`src/rtl/mem_port_arbiter_pkg.sv`:
```
// mem_port_arbiter_pkg: shared state encodings, port IDs and the round-robin pick for the memory port arbiter
// Contents: ARB_* controller state constants, PORT_* requester IDs, pick_winner() grant selection.
package mem_port_arbiter_pkg;
    localparam logic [1:0] ARB_IDLE = 2'd0;
    localparam logic [1:0] ARB_WAIT = 2'd1;
    localparam logic [1:0] ARB_DONE = 2'd2;

    localparam logic PORT_CPU = 1'b0;
    localparam logic PORT_LDR = 1'b1;

    // With both ports requesting, the port that did not own the last grant wins.
    function automatic logic pick_winner(input logic req0, input logic req1, input logic owner);
        return (req0 && req1) ? ~owner : (req0 ? PORT_CPU : PORT_LDR);
    endfunction
endpackage

```
`src/rtl/mem_port_arbiter_lat_counter.sv`:
```
// lat_counter: loadable down-counter that stops at zero and flags it
// Ports: i_clk clock; i_rst_n sync active-low reset; i_load/i_value load a new count;
//        i_dec decrement by one; o_zero high while the count is zero.
module lat_counter #(
    parameter int CNT_W = 4
) (
    input  logic             i_clk,
    input  logic             i_rst_n,
    input  logic             i_load,
    input  logic [CNT_W-1:0] i_value,
    input  logic             i_dec,
    output logic             o_zero
);
    logic [CNT_W-1:0] r_cnt;

    always_ff @(posedge i_clk) begin
        if (!i_rst_n)
            r_cnt <= '0;
        else if (i_load)
            r_cnt <= i_value;
        else if (i_dec && r_cnt != '0)
            r_cnt <= r_cnt - 1'b1;
    end

    assign o_zero = (r_cnt == '0);
endmodule

```
`src/rtl/mem_port_arbiter.sv`:
```
// mem_port_arbiter: round-robin sharing of one memory port between the CPU (port 0) and the loader/debug port (port 1)
// Ports: i_clk clock; i_rst_n sync active-low reset;
//        i_reqN/i_weN/i_addrN/i_wdataN one transaction request from port N, held until o_doneN;
//        o_doneN one-cycle completion pulse, o_rdataN read data valid while o_doneN;
//        o_mem_en/o_mem_we/o_mem_addr/o_mem_wdata memory strobe, write enable, address, write data; i_mem_rdata read data;
//        o_busy high outside IDLE; o_owner port of the current or last grant.
module mem_port_arbiter
    import mem_port_arbiter_pkg::*;
#(
    parameter int ADDR_W  = 32,
    parameter int DATA_W  = 32,
    parameter int MEM_LAT = 2,
    parameter int CNT_W   = 4
) (
    input  logic              i_clk,
    input  logic              i_rst_n,
    input  logic              i_req0,
    input  logic              i_we0,
    input  logic [ADDR_W-1:0] i_addr0,
    input  logic [DATA_W-1:0] i_wdata0,
    output logic              o_done0,
    output logic [DATA_W-1:0] o_rdata0,
    input  logic              i_req1,
    input  logic              i_we1,
    input  logic [ADDR_W-1:0] i_addr1,
    input  logic [DATA_W-1:0] i_wdata1,
    output logic              o_done1,
    output logic [DATA_W-1:0] o_rdata1,
    output logic              o_mem_en,
    output logic              o_mem_we,
    output logic [ADDR_W-1:0] o_mem_addr,
    output logic [DATA_W-1:0] o_mem_wdata,
    input  logic [DATA_W-1:0] i_mem_rdata,
    output logic              o_busy,
    output logic              o_owner
);
    if (MEM_LAT < 1 || MEM_LAT > 15 || MEM_LAT > (1 << CNT_W)) begin : g_bad_lat
        $error("mem_port_arbiter: MEM_LAT must be 1..15 and fit in CNT_W bits");
    end

    logic [1:0]        r_state;
    logic [1:0]        w_next;
    logic              r_owner;
    logic              r_busy;
    logic              r_done0;
    logic              r_done1;
    logic              r_mem_en;
    logic              r_mem_we;
    logic [ADDR_W-1:0] r_mem_addr;
    logic [DATA_W-1:0] r_mem_wdata;
    logic [DATA_W-1:0] r_rdata0;
    logic [DATA_W-1:0] r_rdata1;
    logic              w_grant;
    logic              w_win;
    logic              w_win_we;
    logic              w_zero;
    logic              w_finish;
    logic              w_next_owner;

    assign w_grant      = (r_state == ARB_IDLE) && (i_req0 || i_req1);
    assign w_win        = pick_winner(i_req0, i_req1, r_owner);
    assign w_win_we     = w_win ? i_we1 : i_we0;
    assign w_finish     = (r_state == ARB_WAIT) && w_zero;
    assign w_next_owner = w_grant ? w_win : r_owner;

    // Writes complete at the grant; reads wait MEM_LAT cycles counted down from MEM_LAT-1.
    always_comb
        w_next = (r_state == ARB_IDLE) ? (w_grant ? (w_win_we ? ARB_DONE : ARB_WAIT) : ARB_IDLE) :
                 (r_state == ARB_WAIT) ? (w_zero ? ARB_DONE : ARB_WAIT) : ARB_IDLE;

    lat_counter #(.CNT_W(CNT_W)) u_lat (
        .i_clk   (i_clk),
        .i_rst_n (i_rst_n),
        .i_load  (w_grant && !w_win_we),
        .i_value (CNT_W'(MEM_LAT - 1)),
        .i_dec   (r_state == ARB_WAIT),
        .o_zero  (w_zero)
    );

    // done and busy are registered from the next state so done is high exactly while in DONE.
    always_ff @(posedge i_clk) begin
        if (!i_rst_n) begin
            r_state     <= ARB_IDLE;
            r_owner     <= PORT_LDR;
            r_busy      <= 1'b0;
            r_done0     <= 1'b0;
            r_done1     <= 1'b0;
            r_mem_en    <= 1'b0;
            r_mem_we    <= 1'b0;
            r_mem_addr  <= '0;
            r_mem_wdata <= '0;
            r_rdata0    <= '0;
            r_rdata1    <= '0;
        end else begin
            r_state  <= w_next;
            r_owner  <= w_next_owner;
            r_busy   <= (w_next != ARB_IDLE);
            r_done0  <= (w_next == ARB_DONE) && (w_next_owner == PORT_CPU);
            r_done1  <= (w_next == ARB_DONE) && (w_next_owner == PORT_LDR);
            r_mem_en <= w_grant;
            r_mem_we <= w_grant && w_win_we;
            if (w_grant) begin
                r_mem_addr  <= w_win ? i_addr1 : i_addr0;
                r_mem_wdata <= w_win ? i_wdata1 : i_wdata0;
            end
            if (w_finish && r_owner == PORT_CPU)
                r_rdata0 <= i_mem_rdata;
            if (w_finish && r_owner == PORT_LDR)
                r_rdata1 <= i_mem_rdata;
        end
    end

    assign o_done0     = r_done0;
    assign o_done1     = r_done1;
    assign o_rdata0    = r_rdata0;
    assign o_rdata1    = r_rdata1;
    assign o_mem_en    = r_mem_en;
    assign o_mem_we    = r_mem_we;
    assign o_mem_addr  = r_mem_addr;
    assign o_mem_wdata = r_mem_wdata;
    assign o_busy      = r_busy;
    assign o_owner     = r_owner;
endmodule
```
`config.mk`:
```
export PLATFORM = ihp-sg13g2
export DESIGN_NAME = mem_port_arbiter
export DESIGN_NICKNAME = d
export VERILOG_FILES = /design/src/rtl/mem_port_arbiter_pkg.sv /design/src/rtl/mem_port_arbiter_lat_counter.sv /design/src/rtl/mem_port_arbiter.sv
export SDC_FILE = /design/constraint.sdc
export NUM_CORES = 1
export LEC_CHECK = 0
export BUFFER_PORTS_ARGS = -buffer_cell sg13g2_buf_4
export CAP_MARGIN = 30
export CORE_ASPECT_RATIO = 0.5
export CORE_MARGIN = 20
export CORE_UTILIZATION = 45
export CTS_CLUSTER_SIZE = 8
export DETAILED_ROUTE_END_ITERATION = 6
export GPL_TIMING_DRIVEN = 0
export PLACE_DENSITY = 0.78
export SLEW_MARGIN = 20
export SYNTH_ARGS = -nofsm -noshare
export SYNTH_HDL_FRONTEND = slang
export SYNTH_SLANG_ARGS = --single-unit
```
`constraint.sdc`:
```
create_clock -name i_clk -period 1.1 [get_ports i_clk]
set_clock_uncertainty 0.15 [all_clocks]
set_input_delay 0.055 -clock i_clk [delete_from_list [all_inputs] [get_ports i_clk]]
set_output_delay 0.055 -clock i_clk [all_outputs]
set_load 0.1 [all_outputs]
```
==> results of run 1 <==
-- through the flow --
step	instance area (µm²)	util [%]	worst slack (ns)	setup TNS (ns)	hold WS [ns]
floorplan	13700	-	-0.123	-10.01	0.00821
global placement	18000	68.1	-0.179	-15.27	0.0810
detailed placement	18500	69.8	-0.784	-73.47	0.0821
CTS	24300	91.7	-0.269	-23.52	0.0274
-- cells by family after synthesis --
kind of cell / after synthesis / synth area share (%)
DFF: 140 / 55.8
buffers and inverters: 77 / 6.29
AOI/OAI and AO/OA: 270 / 20.1
other: 1 / 0.0591
and+or+nand+nor: 224 / 17.7
-- cell usage after synthesis (2+ instances only) --
library cell,count,area share [%]
nor3_1,5,0.37
a221oi_1,3,0.35
nand2_1,69,4.1
inv_1,7,0.31
buf_1,29,1.7
nand2b_1,66,4.9
buf_2,28,2.1
or4_1,3,0.35
or2_1,2,0.15
nand3_1,2,0.15
o21ai_1,69,5.1
buf_8,9,1.7
dfrbpq_1,140,56
and3_2,46,4.8
and3_1,19,2.0
a21oi_1,197,15
nor2_1,5,0.30
buf_4,4,0.47
nor2b_1,2,0.15
-- what timing repair did --
action | in CTS
endpoints found under the hold margin | 139
hold buffers | 168
endpoints found under the setup margin | 136
pin swaps | 33
setup buffers | 24
gates resized for setup | 199
==> flow_metrics.tcl, run 1 <==
set metrics [dict create \
    io_pins 300 \
    ys_seq_area_share_pct 55.8 \
    portBuffers 297 \
    synth-seq-cells 140 \
    ys_warn_count 1 \
    ys.flop_type "dfrbpq_1" \
    clock_path_buffers 3 \
    hpwl_um 30000 \
    fp.dieW_um 274 \
    endpoint_type "register input" \
    cts_root_buf "buf_8" \
    die_y_um 157 \
    netlist-cell-type-count 26 \
    cts_sinks 140 \
    syn_inst 712 \
    cts_max_level 5 \
    synth_area_um2 12300 \
    lastStage "5_1_grt" \
    initial_utilization_pct 46.4 \
    grt_max_degree 17 \
    grt-worst-endpoint "o_rdata0[8]$_SDFFE_PN0P_/D" \
    numCtsBuffers 49 \
    gp_congestion 0.567 \
    error_line "[ERROR DPL-0038] Utilization greater than 100%, impossible to legalize" \
    outcome "aborted with a tool error" \
    placed_cells 1211 \
    num_rows 30 \
    postSynthAreaPerCell_um2 17.3 \
]
==> run 2, diff against run 1 <==
- CORE_ASPECT_RATIO: 0.5 -> not set
- CORE_UTILIZATION: 45 -> 40
- CTS_CLUSTER_SIZE: 8 -> not set
- PLACE_DENSITY: 0.78 -> not set
- PLACE_DENSITY_LB_ADDON: not set -> 0.15
- clock period: 1.1 -> 1.45 ns (I/O delays scaled with it)
==> run 2 against run 1 <==
The flow now finishes, with violations (fanout limit). Synthesized cell count unchanged. Area after synthesis unchanged.
==> flow_metrics.tcl, run 2 <==
set metrics [dict create \
    outcome "complete, but fails checks" \
    violations "fanout limit" \
    grt_use_total_pct 12.4 \
    setup_tns_ns 0 \
    firstDrtPassIters 5 \
    dieArea_um2 46300 \
    fillers 1136 \
    wl_metal4_um 3010 \
    grt_pass1_vias 8263 \
    finalWorstSetupSlack_ns 0.0304 \
    num_vias 8031 \
    critPathBufInv 5 \
    ys_warn_count 1 \
    worstSetupPathType "flop to flop" \
    critPathLaunchType "flop" \
    wirelength_um 44000 \
    synth-seq-cells 140 \
    fin_area_um2 23000 \
    ys.flop_type "dfrbpq_1" \
    final_cell_mix "buf_4 (309), a21oi_1 (179), dlygate4sd3_1 (166)" \
    drv_fanout 1 \
    cts_tree "built" \
    grt_pass1_wl_um 63500 \
    hold_start "i_mem_rdata[11]" \
    die_y_um 215 \
    cts.clk_slew.worst_paths_ns 0.03 \
    final-setup-viol-count 0 \
    clock_path_buffers 3 \
    n_tap_cell 0 \
    fp.dieW_um 215 \
    critPathLaunch "o_owner$_SDFF_PN1_" \
    cap_violations 0 \
    pre_cts_ws_ns -0.336 \
    numCtsBuffers 49 \
    placed_cell_area_um2 18100 \
    leakage_nw 691 \
    drtIter0Drc 572 \
    cpPeakStageDelay_ns 0.22 \
    crit_chain "nand2b_1 > buf_2 > buf_2 > buf_8 > buf_2 > buf_2 > and3_2 > a21oi_1 > a21oi_1" \
    netlist-cell-type-count 26 \
    min_period_ns 1.42 \
    endpoint_kind "flop" \
    hpwl_um 30300 \
    antenna_cells 0 \
    yosysTopAreaCellShare_pct 55.8 \
    fmax_ghz 0.704 \
    max-vdd-ir-drop_uv 9590 \
    period_share_pct 97.9 \
    maxSlewViolCount 0 \
    ant_nets 0 \
    postSynthAreaPerCell_um2 17.3 \
    grt_max_degree 17 \
    yosysMostFrequentCell "a21oi_1" \
    crit_fanout 8 \
    yosys.area.top_type "dfrbpq_1" \
    final_common_cell "buf_4" \
    antenna_found_initial 0 \
    power.density_nw_per_um2 597 \
    routedWlPerCell_um 30.3 \
    clock_latency_ns 0.37 \
    cp_common_cell "buf_2" \
    fin_nets 1609 \
    drc 0 \
    cts_max_level 5 \
    gp_congestion 0.619 \
    crit_slowest_cell "dfrbpq_2" \
    wl_metal3_um 18700 \
    synth_area_leaders "dfrbpq_1 (56%), a21oi_1 (15%), o21ai_1 (5.1%)" \
    synth_area_um2 12300 \
    overflow 0 \
    drive_gt1_share_pct 33.9 \
    io_pins 300 \
    worst_path_dominant_cell_family "buffers and inverters" \
    arrival_ns 1.51 \
    slew_headroom_pct 91.1 \
    syn_inst 712 \
    num_rows 45 \
    syn2layout_area_growth_pct 87.2 \
    core_um2 29700 \
    hp-class "input port to flop" \
    tightest_slew_ns 0.223 \
    vias_per_cell 5.53 \
    cts_root_buf "buf_8" \
    crit_required_ns 1.54 \
    portBuffers 297 \
    ys_seq_area_share_pct 55.8 \
    synth_commonest_cells "a21oi_1 (197), dfrbpq_1 (140), nand2_1 (69), o21ai_1 (69), nand2b_1 (66)" \
    hold_violations 0 \
    cts_sinks 140 \
    rr_startpoint "o_owner$_SDFF_PN1_" \
    initial_utilization_pct 41.3 \
    metal2Wirelength_um 22300 \
]
==> run 2: cell counts after synthesis <==
No cell type changed its count.
==> run 2: area by class of cell <==
type | instances | area, µm² | share of cell area [%]
inverters | 7 | 39.9 | 0.174
flip-flops and latches | 140 | 6860 | 29.8
multi-input cells | 494 | 4760 | 20.7
repair buffers | 541 | 7980 | 34.7
clock inverters | 12 | 65.3 | 0.284
plain buffers | 70 | 764 | 3.32
clock buffers | 49 | 1500 | 6.54
tie cells | 140 | 1020 | 4.42
==> run 2: logic make-up after synthesis <==
group	after synthesis	share of synthesized area, %
and+or+nand+nor	224	17.7
DFF	140	55.8
buffers and inverters	77	6.29
other	1	0.0591
AOI/OAI and AO/OA	270	20.1
==> run 2: report_power, final <==
| part | switching, mW | internal, mW |
|---|---|---|
| sequential | 0.139 | 5.67 |
| clock | 1.43 | 3.29 |
| combinational | 1.98 | 1.23 |
| total | 3.55 | 10.2 |
==> run 2: repair_timing <==
item / 4_1_cts / 5_1_grt
hold endpoints to repair: 139 / 0
resized for setup: 47 / 57
pin swaps: 4 / 8
setup buffers: 4 / 12
hold buffers: 167 / 0
endpoints found under the setup margin: 107 / 99
==> run 2: path summary, 6_finish.rpt <==
kind                                               endpoint  slack [ns]  cells after the start
worst min register to register            o_busy$_SDFF_PN0_        0.14                      1
worst min-delay path              o_rdata0[11]$_SDFFE_PN0P_        0.11                      4
worst max-delay path            o_mem_addr[24]$_SDFFE_PN0P_        0.03                      9
worst max register to register  o_mem_addr[24]$_SDFFE_PN0P_        0.03                      9
==> run 2: per-layer routing <==
metal,up-vias,global-route usage (%),share of wire (%)
Metal3,370,18.6,42
Metal1,3919,-,-
Metal5,-,0,0.068
Metal4,7,1.17,6.8
Metal2,3735,31.5,51
==> run 2: tightest hold or removal path, stage by stage <==
cell and delay, ns:
dlygate4sd3_1 0.36, buf_4 0.08, nand2_1 0.03, a21oi_1 0.05
==> run 2: stage by stage <==
step | hold WS, ns | cells | utilization (%) | power, mW
2_1_floorplan | 0.0283 | 851 | - | 7.54
3_3_place_gp | 0.0967 | 1148 | 59.2 | 8.45
3_5_place_dp | 0.0988 | 1211 | 60.8 | 8.55
4_1_cts | 0.0666 | 1443 | 75.9 | 13.6
5_1_grt | 0.0845 | 1453 | 77.4 | 14.1
6_report | 0.107 | 1453 | 77.4 | 13.7
Note: power is estimated with default switching activity, not from simulation.
==> run 3, diff against run 2 <==
- clock period: 1.45 -> 1.6 ns (I/O delays scaled with it)
==> run 3 against run 2 <==
The run still ends with fanout limit unresolved. Combinational power shrank 13%. Worst hold slack gained 0.010 ns. Largest cell class unchanged. Wire length decreased by 0.36%. Critical endpoint is now o_mem_addr[30]$_SDFFE_PN0P_. Final cell count fell by 0.96%. Total power decreased by 10%. Sequential power shrank 9.5%. Utilization decreased by 1.9 points. Global-route usage rose by 0.10 points. Register-to-register slack improved by 0.02 ns. Setup slack improved by 0.023 ns. Count of clock-buffer cells in the layout did not move. Design area decreased by 2.4%.
==> flow_metrics.tcl, run 3 (same netlist as run 2, synthesis figures left out) <==
set metrics [dict create \
    die_y_um 215 \
    overflow 0 \
    slew_headroom_pct 89.9 \
    power.density_nw_per_um2 551 \
    leakage_nw 712 \
    rr_startpoint "r_state[1]$_SDFF_PN0_" \
    cts_sinks 140 \
    crit_fanout 8 \
    wl_metal4_um 2960 \
    outcome "complete, but fails checks" \
    firstDrtPassIters 5 \
    p_total_mw 12.4 \
    arrival_ns 1.62 \
    endpoint_kind "flop" \
    ant_nets 0 \
    fin_nets 1595 \
    cts.clk_slew.worst_paths_ns 0.03 \
    final_cell_mix "buf_4 (304), a21oi_1 (195), dlygate4sd3_1 (167)" \
    hpwl_um 30300 \
    routed.top_layer "Metal4" \
    antenna_cells 0 \
    final_cell_count_no_fill 1439 \
    rrSetupSlack_ns 0.05 \
    metal2Wirelength_um 22600 \
    io_pins 300 \
    num_rows 45 \
    grt_pass1_vias 8277 \
    routedWlPerCell_um 30.4 \
    setup_tns_ns 0 \
    dieArea_um2 46300 \
    gp_congestion 0.617 \
    worstSetupPathType "flop to flop" \
    drtIter0Drc 609 \
    violations "fanout limit" \
    critPathLaunchType "flop" \
    wirelength_um 43800 \
    fmax_ghz 0.647 \
    cts_tree "built" \
    grt_pass1_wl_um 64000 \
    initial_utilization_pct 41.3 \
    maxSlewViolCount 0 \
    n_tap_cell 0 \
    vias_per_cell 5.55 \
    multiInputGateArea_um2 4660 \
    numCtsBuffers 49 \
    hold_violations 0 \
    hp-class "input port to flop" \
    drive_gt1_share_pct 32.2 \
    antenna_found_initial 0 \
    cts_root_buf "buf_8" \
    final_common_cell "buf_4" \
    grt_max_degree 17 \
    max-vdd-ir-drop_uv 19500 \
    period_share_pct 96.6 \
    fp.dieW_um 215 \
    drv_fanout 1 \
    core_um2 29700 \
    wl_metal3_um 18300 \
    clock_path_buffers 3 \
    clock_latency_ns 0.36 \
    min_period_ns 1.55 \
    cts_max_level 5 \
    placed_cells 1211 \
    critPathLaunch "r_state[1]$_SDFF_PN0_" \
    fillers 1184 \
    portBuffers 297 \
    fin_area_um2 22400 \
    timing.rr.end "o_mem_addr[30]$_SDFFE_PN0P_" \
    syn2layout_area_growth_pct 82.6 \
    num_vias 7980 \
    placed_cell_area_um2 18100 \
    cap_violations 0 \
    crit_required_ns 1.68 \
    endpoint "o_mem_addr[30]$_SDFFE_PN0P_" \
    tightest_slew_ns 0.252 \
    grt_use_total_pct 12.5 \
    seqCellArea_um2 6860 \
    final-setup-viol-count 0 \
    reg2reg_depth 9 \
    drc 0 \
]
==> run 3: cell types whose count changed in the layout (fill, tap and decap cells not counted), sizes merged <==
cell,change
buf,-15
dlygate4sd3,+1
==> run 3: what timing repair did <==
item                                    4_1_cts  5_1_grt
setup buffers                                 0        0
endpoints found under the hold margin       139        0
pin swaps                                     0        0
hold buffers                                167        0
endpoints found under the setup margin       76       92
resized for setup                            10       22
==> run 3: worst max-delay path, stage by stage (launching register included) <==
cell	delay (ns)
dfrbpq_1	0.19
or2_1	0.14
nor2_1	0.06
buf_2	0.12
buf_2	0.11
buf_4	0.13
buf_2	0.11
buf_2	0.14
o21ai_1	0.13
a21oi_1	0.12
==> run 3: through the flow <==
| stage | utilization, % | hold WS [ns] | setup slack, ns |
|---|---|---|---|
| 5_1_grt | 75.5 | 0.114 | -0.0482 |
| 4_1_cts | 75.3 | 0.0923 | 0.00254 |
| 6_report | 75.5 | 0.118 | 0.0537 |
| 3_5_place_dp | 60.8 | 0.107 | -0.160 |
| 3_3_place_gp | 59.2 | 0.104 | 0.232 |
| 2_1_floorplan | - | 0.0358 | 0.144 |
==> run 3: worst min-delay path by stage <==
stage,start,end,slack [ns],cells past startpoint
after detailed placement,i_mem_rdata[22],o_rdata1[22]$_SDFFE_PN0P_,0.11,3
after global placement,i_mem_rdata[25],o_rdata0[25]$_SDFFE_PN0P_,0.10,3
after global routing,i_mem_rdata[28],o_rdata0[28]$_SDFFE_PN0P_,0.11,4
final,i_mem_rdata[13],o_rdata1[13]$_SDFFE_PN0P_,0.12,4
after floorplan,i_mem_rdata[0],o_rdata0[0]$_SDFFE_PN0P_,0.04,2
after CTS,i_mem_rdata[4],o_rdata1[4]$_SDFFE_PN0P_,0.09,4
==> run 3: routing by layer <==
layer | track usage, % | vias to the layer above
Metal1 | - | 3889
Metal2 | 31.7 | 3745
Metal3 | 18.6 | 346
Metal5 | 0 | -
Metal4 | 1.33 | 0
==> run 3: layout make-up <==
cell class | instances | share of cell area (%)
clock buffer | 49 | 6.70
sequential | 140 | 30.6
inverter | 7 | 0.170
multi-input combinational | 494 | 20.8
clock inverter | 12 | 0.291
timing repair buffer | 527 | 33.7
tie | 140 | 4.53
buffer | 70 | 3.28
==> run 3: where the power goes <==
part           switching [mW]  internal, mW  total, mW
logic                    1.77          1.03       2.80
clock network            1.31          2.98       4.30
registers               0.122          5.14       5.26
total                    3.21          9.15       12.4
==> run 4, diff against run 3 <==
- GPL_TIMING_DRIVEN: 0 -> not set
==> run 4 against run 3 <==
The flow still finishes with violations (fanout limit). Count of clock-buffer cells in the layout did not move. Critical endpoint is now o_mem_addr[24]$_SDFFE_PN0P_. Setup slack got worse by 0.0047 ns. Sequential power barely moved. Final cell count decreased by 0.97%. First-iteration DRC count is 24% lower.
==> flow_metrics.tcl, run 4 (same netlist as run 2, synthesis figures left out) <==
set metrics [dict create \
    outcome "complete, but fails checks" \
    violations "fanout limit" \
    fin_nets 1581 \
    grt_use_metal3_pct 17.4 \
    routedWlPerCell_um 27.8 \
    cp_common_cell "buf_2" \
    tightest_slew_ns 0.259 \
    cts_sinks 140 \
    maxSlewViolCount 0 \
    cts_max_level 5 \
    worstSetupPathType "flop to flop" \
    num_rows 45 \
    grt_pass1_wl_um 58300 \
    gp_congestion 0.621 \
    cpPeakStageDelay_ns 0.38 \
    crit_chain "nand2b_2 > buf_2 > buf_2 > buf_2 > and3_2 > a21oi_1 > a21oi_1 > dlygate4sd3_1" \
    fillers 1192 \
    portBuffers 299 \
    fp.dieW_um 215 \
    leakage_nw 719 \
    crit_slowest_cell "dlygate4sd3_1" \
    antenna_found_initial 0 \
    power.density_nw_per_um2 552 \
    endpoint_kind "flop" \
    drive_gt1_share_pct 29.5 \
    final_common_cell "buf_4" \
    slew_headroom_pct 89.7 \
    grt_use_total_pct 11.3 \
    vias_per_cell 5.43 \
    grt_use_metal4_pct 0.760 \
    hp-class "input port to flop" \
    drtIter0Drc 465 \
    clock_path_buffers 3 \
    placed_cells 1197 \
    drc 0 \
    wirelength_um 39600 \
    n_tap_cell 0 \
    final_cell_mix "buf_4 (302), a21oi_1 (197), dlygate4sd3_1 (167)" \
    antenna_cells 0 \
    grt_max_degree 17 \
    syn2layout_area_growth_pct 80.4 \
    num_vias 7741 \
    cap_violations 0 \
    cts_root_buf "buf_8" \
    dieArea_um2 46300 \
    numCtsBuffers 49 \
    grt_pass1_vias 7914 \
    firstDrtPassIters 5 \
    period_share_pct 96.9 \
    hpwl_um 27700 \
    core_um2 29700 \
    die_y_um 215 \
    p_total_mw 12.2 \
    hold_violations 0 \
    whs_ns 0.0356 \
    grt_use_metal2_pct 28.5 \
    arrival_ns 1.65 \
    grt.busiest_layer "Metal2" \
    critPathLaunchType "flop" \
    io_pins 300 \
    final-setup-viol-count 0 \
    fmax_ghz 0.645 \
    cts.clk_slew.worst_paths_ns 0.02 \
    crit_fanout 6 \
    cts_tree "built" \
    drv_fanout 1 \
    ant_nets 0 \
    clock_latency_ns 0.37 \
    crit_required_ns 1.69 \
    overflow 0 \
    initial_utilization_pct 41.3 \
    max-vdd-ir-drop_uv 12400 \
    min_period_ns 1.55 \
    final_cell_count_no_fill 1425 \
]
run 4: cell type report:
cell class | count | area [µm²] | share of cell area, %
clock buffer | 49 | 1500 | 6.79
clock inverter | 12 | 65.3 | 0.295
inverter | 7 | 38.1 | 0.172
multi-input combinational | 494 | 4660 | 21.0
sequential | 140 | 6860 | 31.0
tie | 140 | 1020 | 4.59
timing repair buffer | 583 | 8020 | 36.2
run 4: layer usage:
metal,up-vias,wire length [µm]
Metal3,266,17300
Metal5,-,64
Metal2,3590,20200
Metal4,14,2000
Metal1,3871,-
run 4: worst paths after layout:
| path | start | to | slack [ns] | depth (start not counted) |
|---|---|---|---|---|
| hold / removal | i_req0 | o_mem_addr[9]$_SDFFE_PN0P_ | 0.04 | 5 |
| hold reg to reg | r_state[1]$_SDFF_PN0_ | o_busy$_SDFF_PN0_ | 0.13 | 1 |
| setup reg to reg | o_owner$_SDFF_PN1_ | o_mem_addr[24]$_SDFFE_PN0P_ | 0.05 | 8 |
| setup / recovery | o_owner$_SDFF_PN1_ | o_mem_addr[24]$_SDFFE_PN0P_ | 0.05 | 8 |
run 4: timing repair:
action,in CTS,in global routing
gates resized for setup,0,12
setup buffers,0,0
endpoints found under the hold margin,140,0
endpoints found under the setup margin,0,10
hold buffers,167,0
run 4: power breakdown:
| group | total (mW) | internal [mW] | switching (mW) |
|---|---|---|---|
| Clock | 4.24 | 2.98 | 1.26 |
| Sequential | 5.26 | 5.14 | 0.124 |
| Combinational | 2.72 | 1.02 | 1.71 |
| Total | 12.2 | 9.14 | 3.09 |
run 4: stage by stage:
step	setup TNS (ns)	utilization (%)	setup slack (ns)	instance area [µm²]
after floorplan	0	-	0.144	13300
after global placement	0	59.9	0.210	17800
after detailed placement	0	60.0	0.116	17800
after CTS	0	74.4	0.0204	22100
after global routing	-0.0100	74.6	-0.0100	22200
final	0	74.6	0.0491	22200
run 4: worst max-delay path: cells and delay by family (launching register included):
family                 cells  cell delay [ns]
buffers and inverters      4             0.72
AO/OA/AOI/OAI              2             0.13
flip-flops                 1             0.18
AND/OR/NAND/NOR            2             0.25
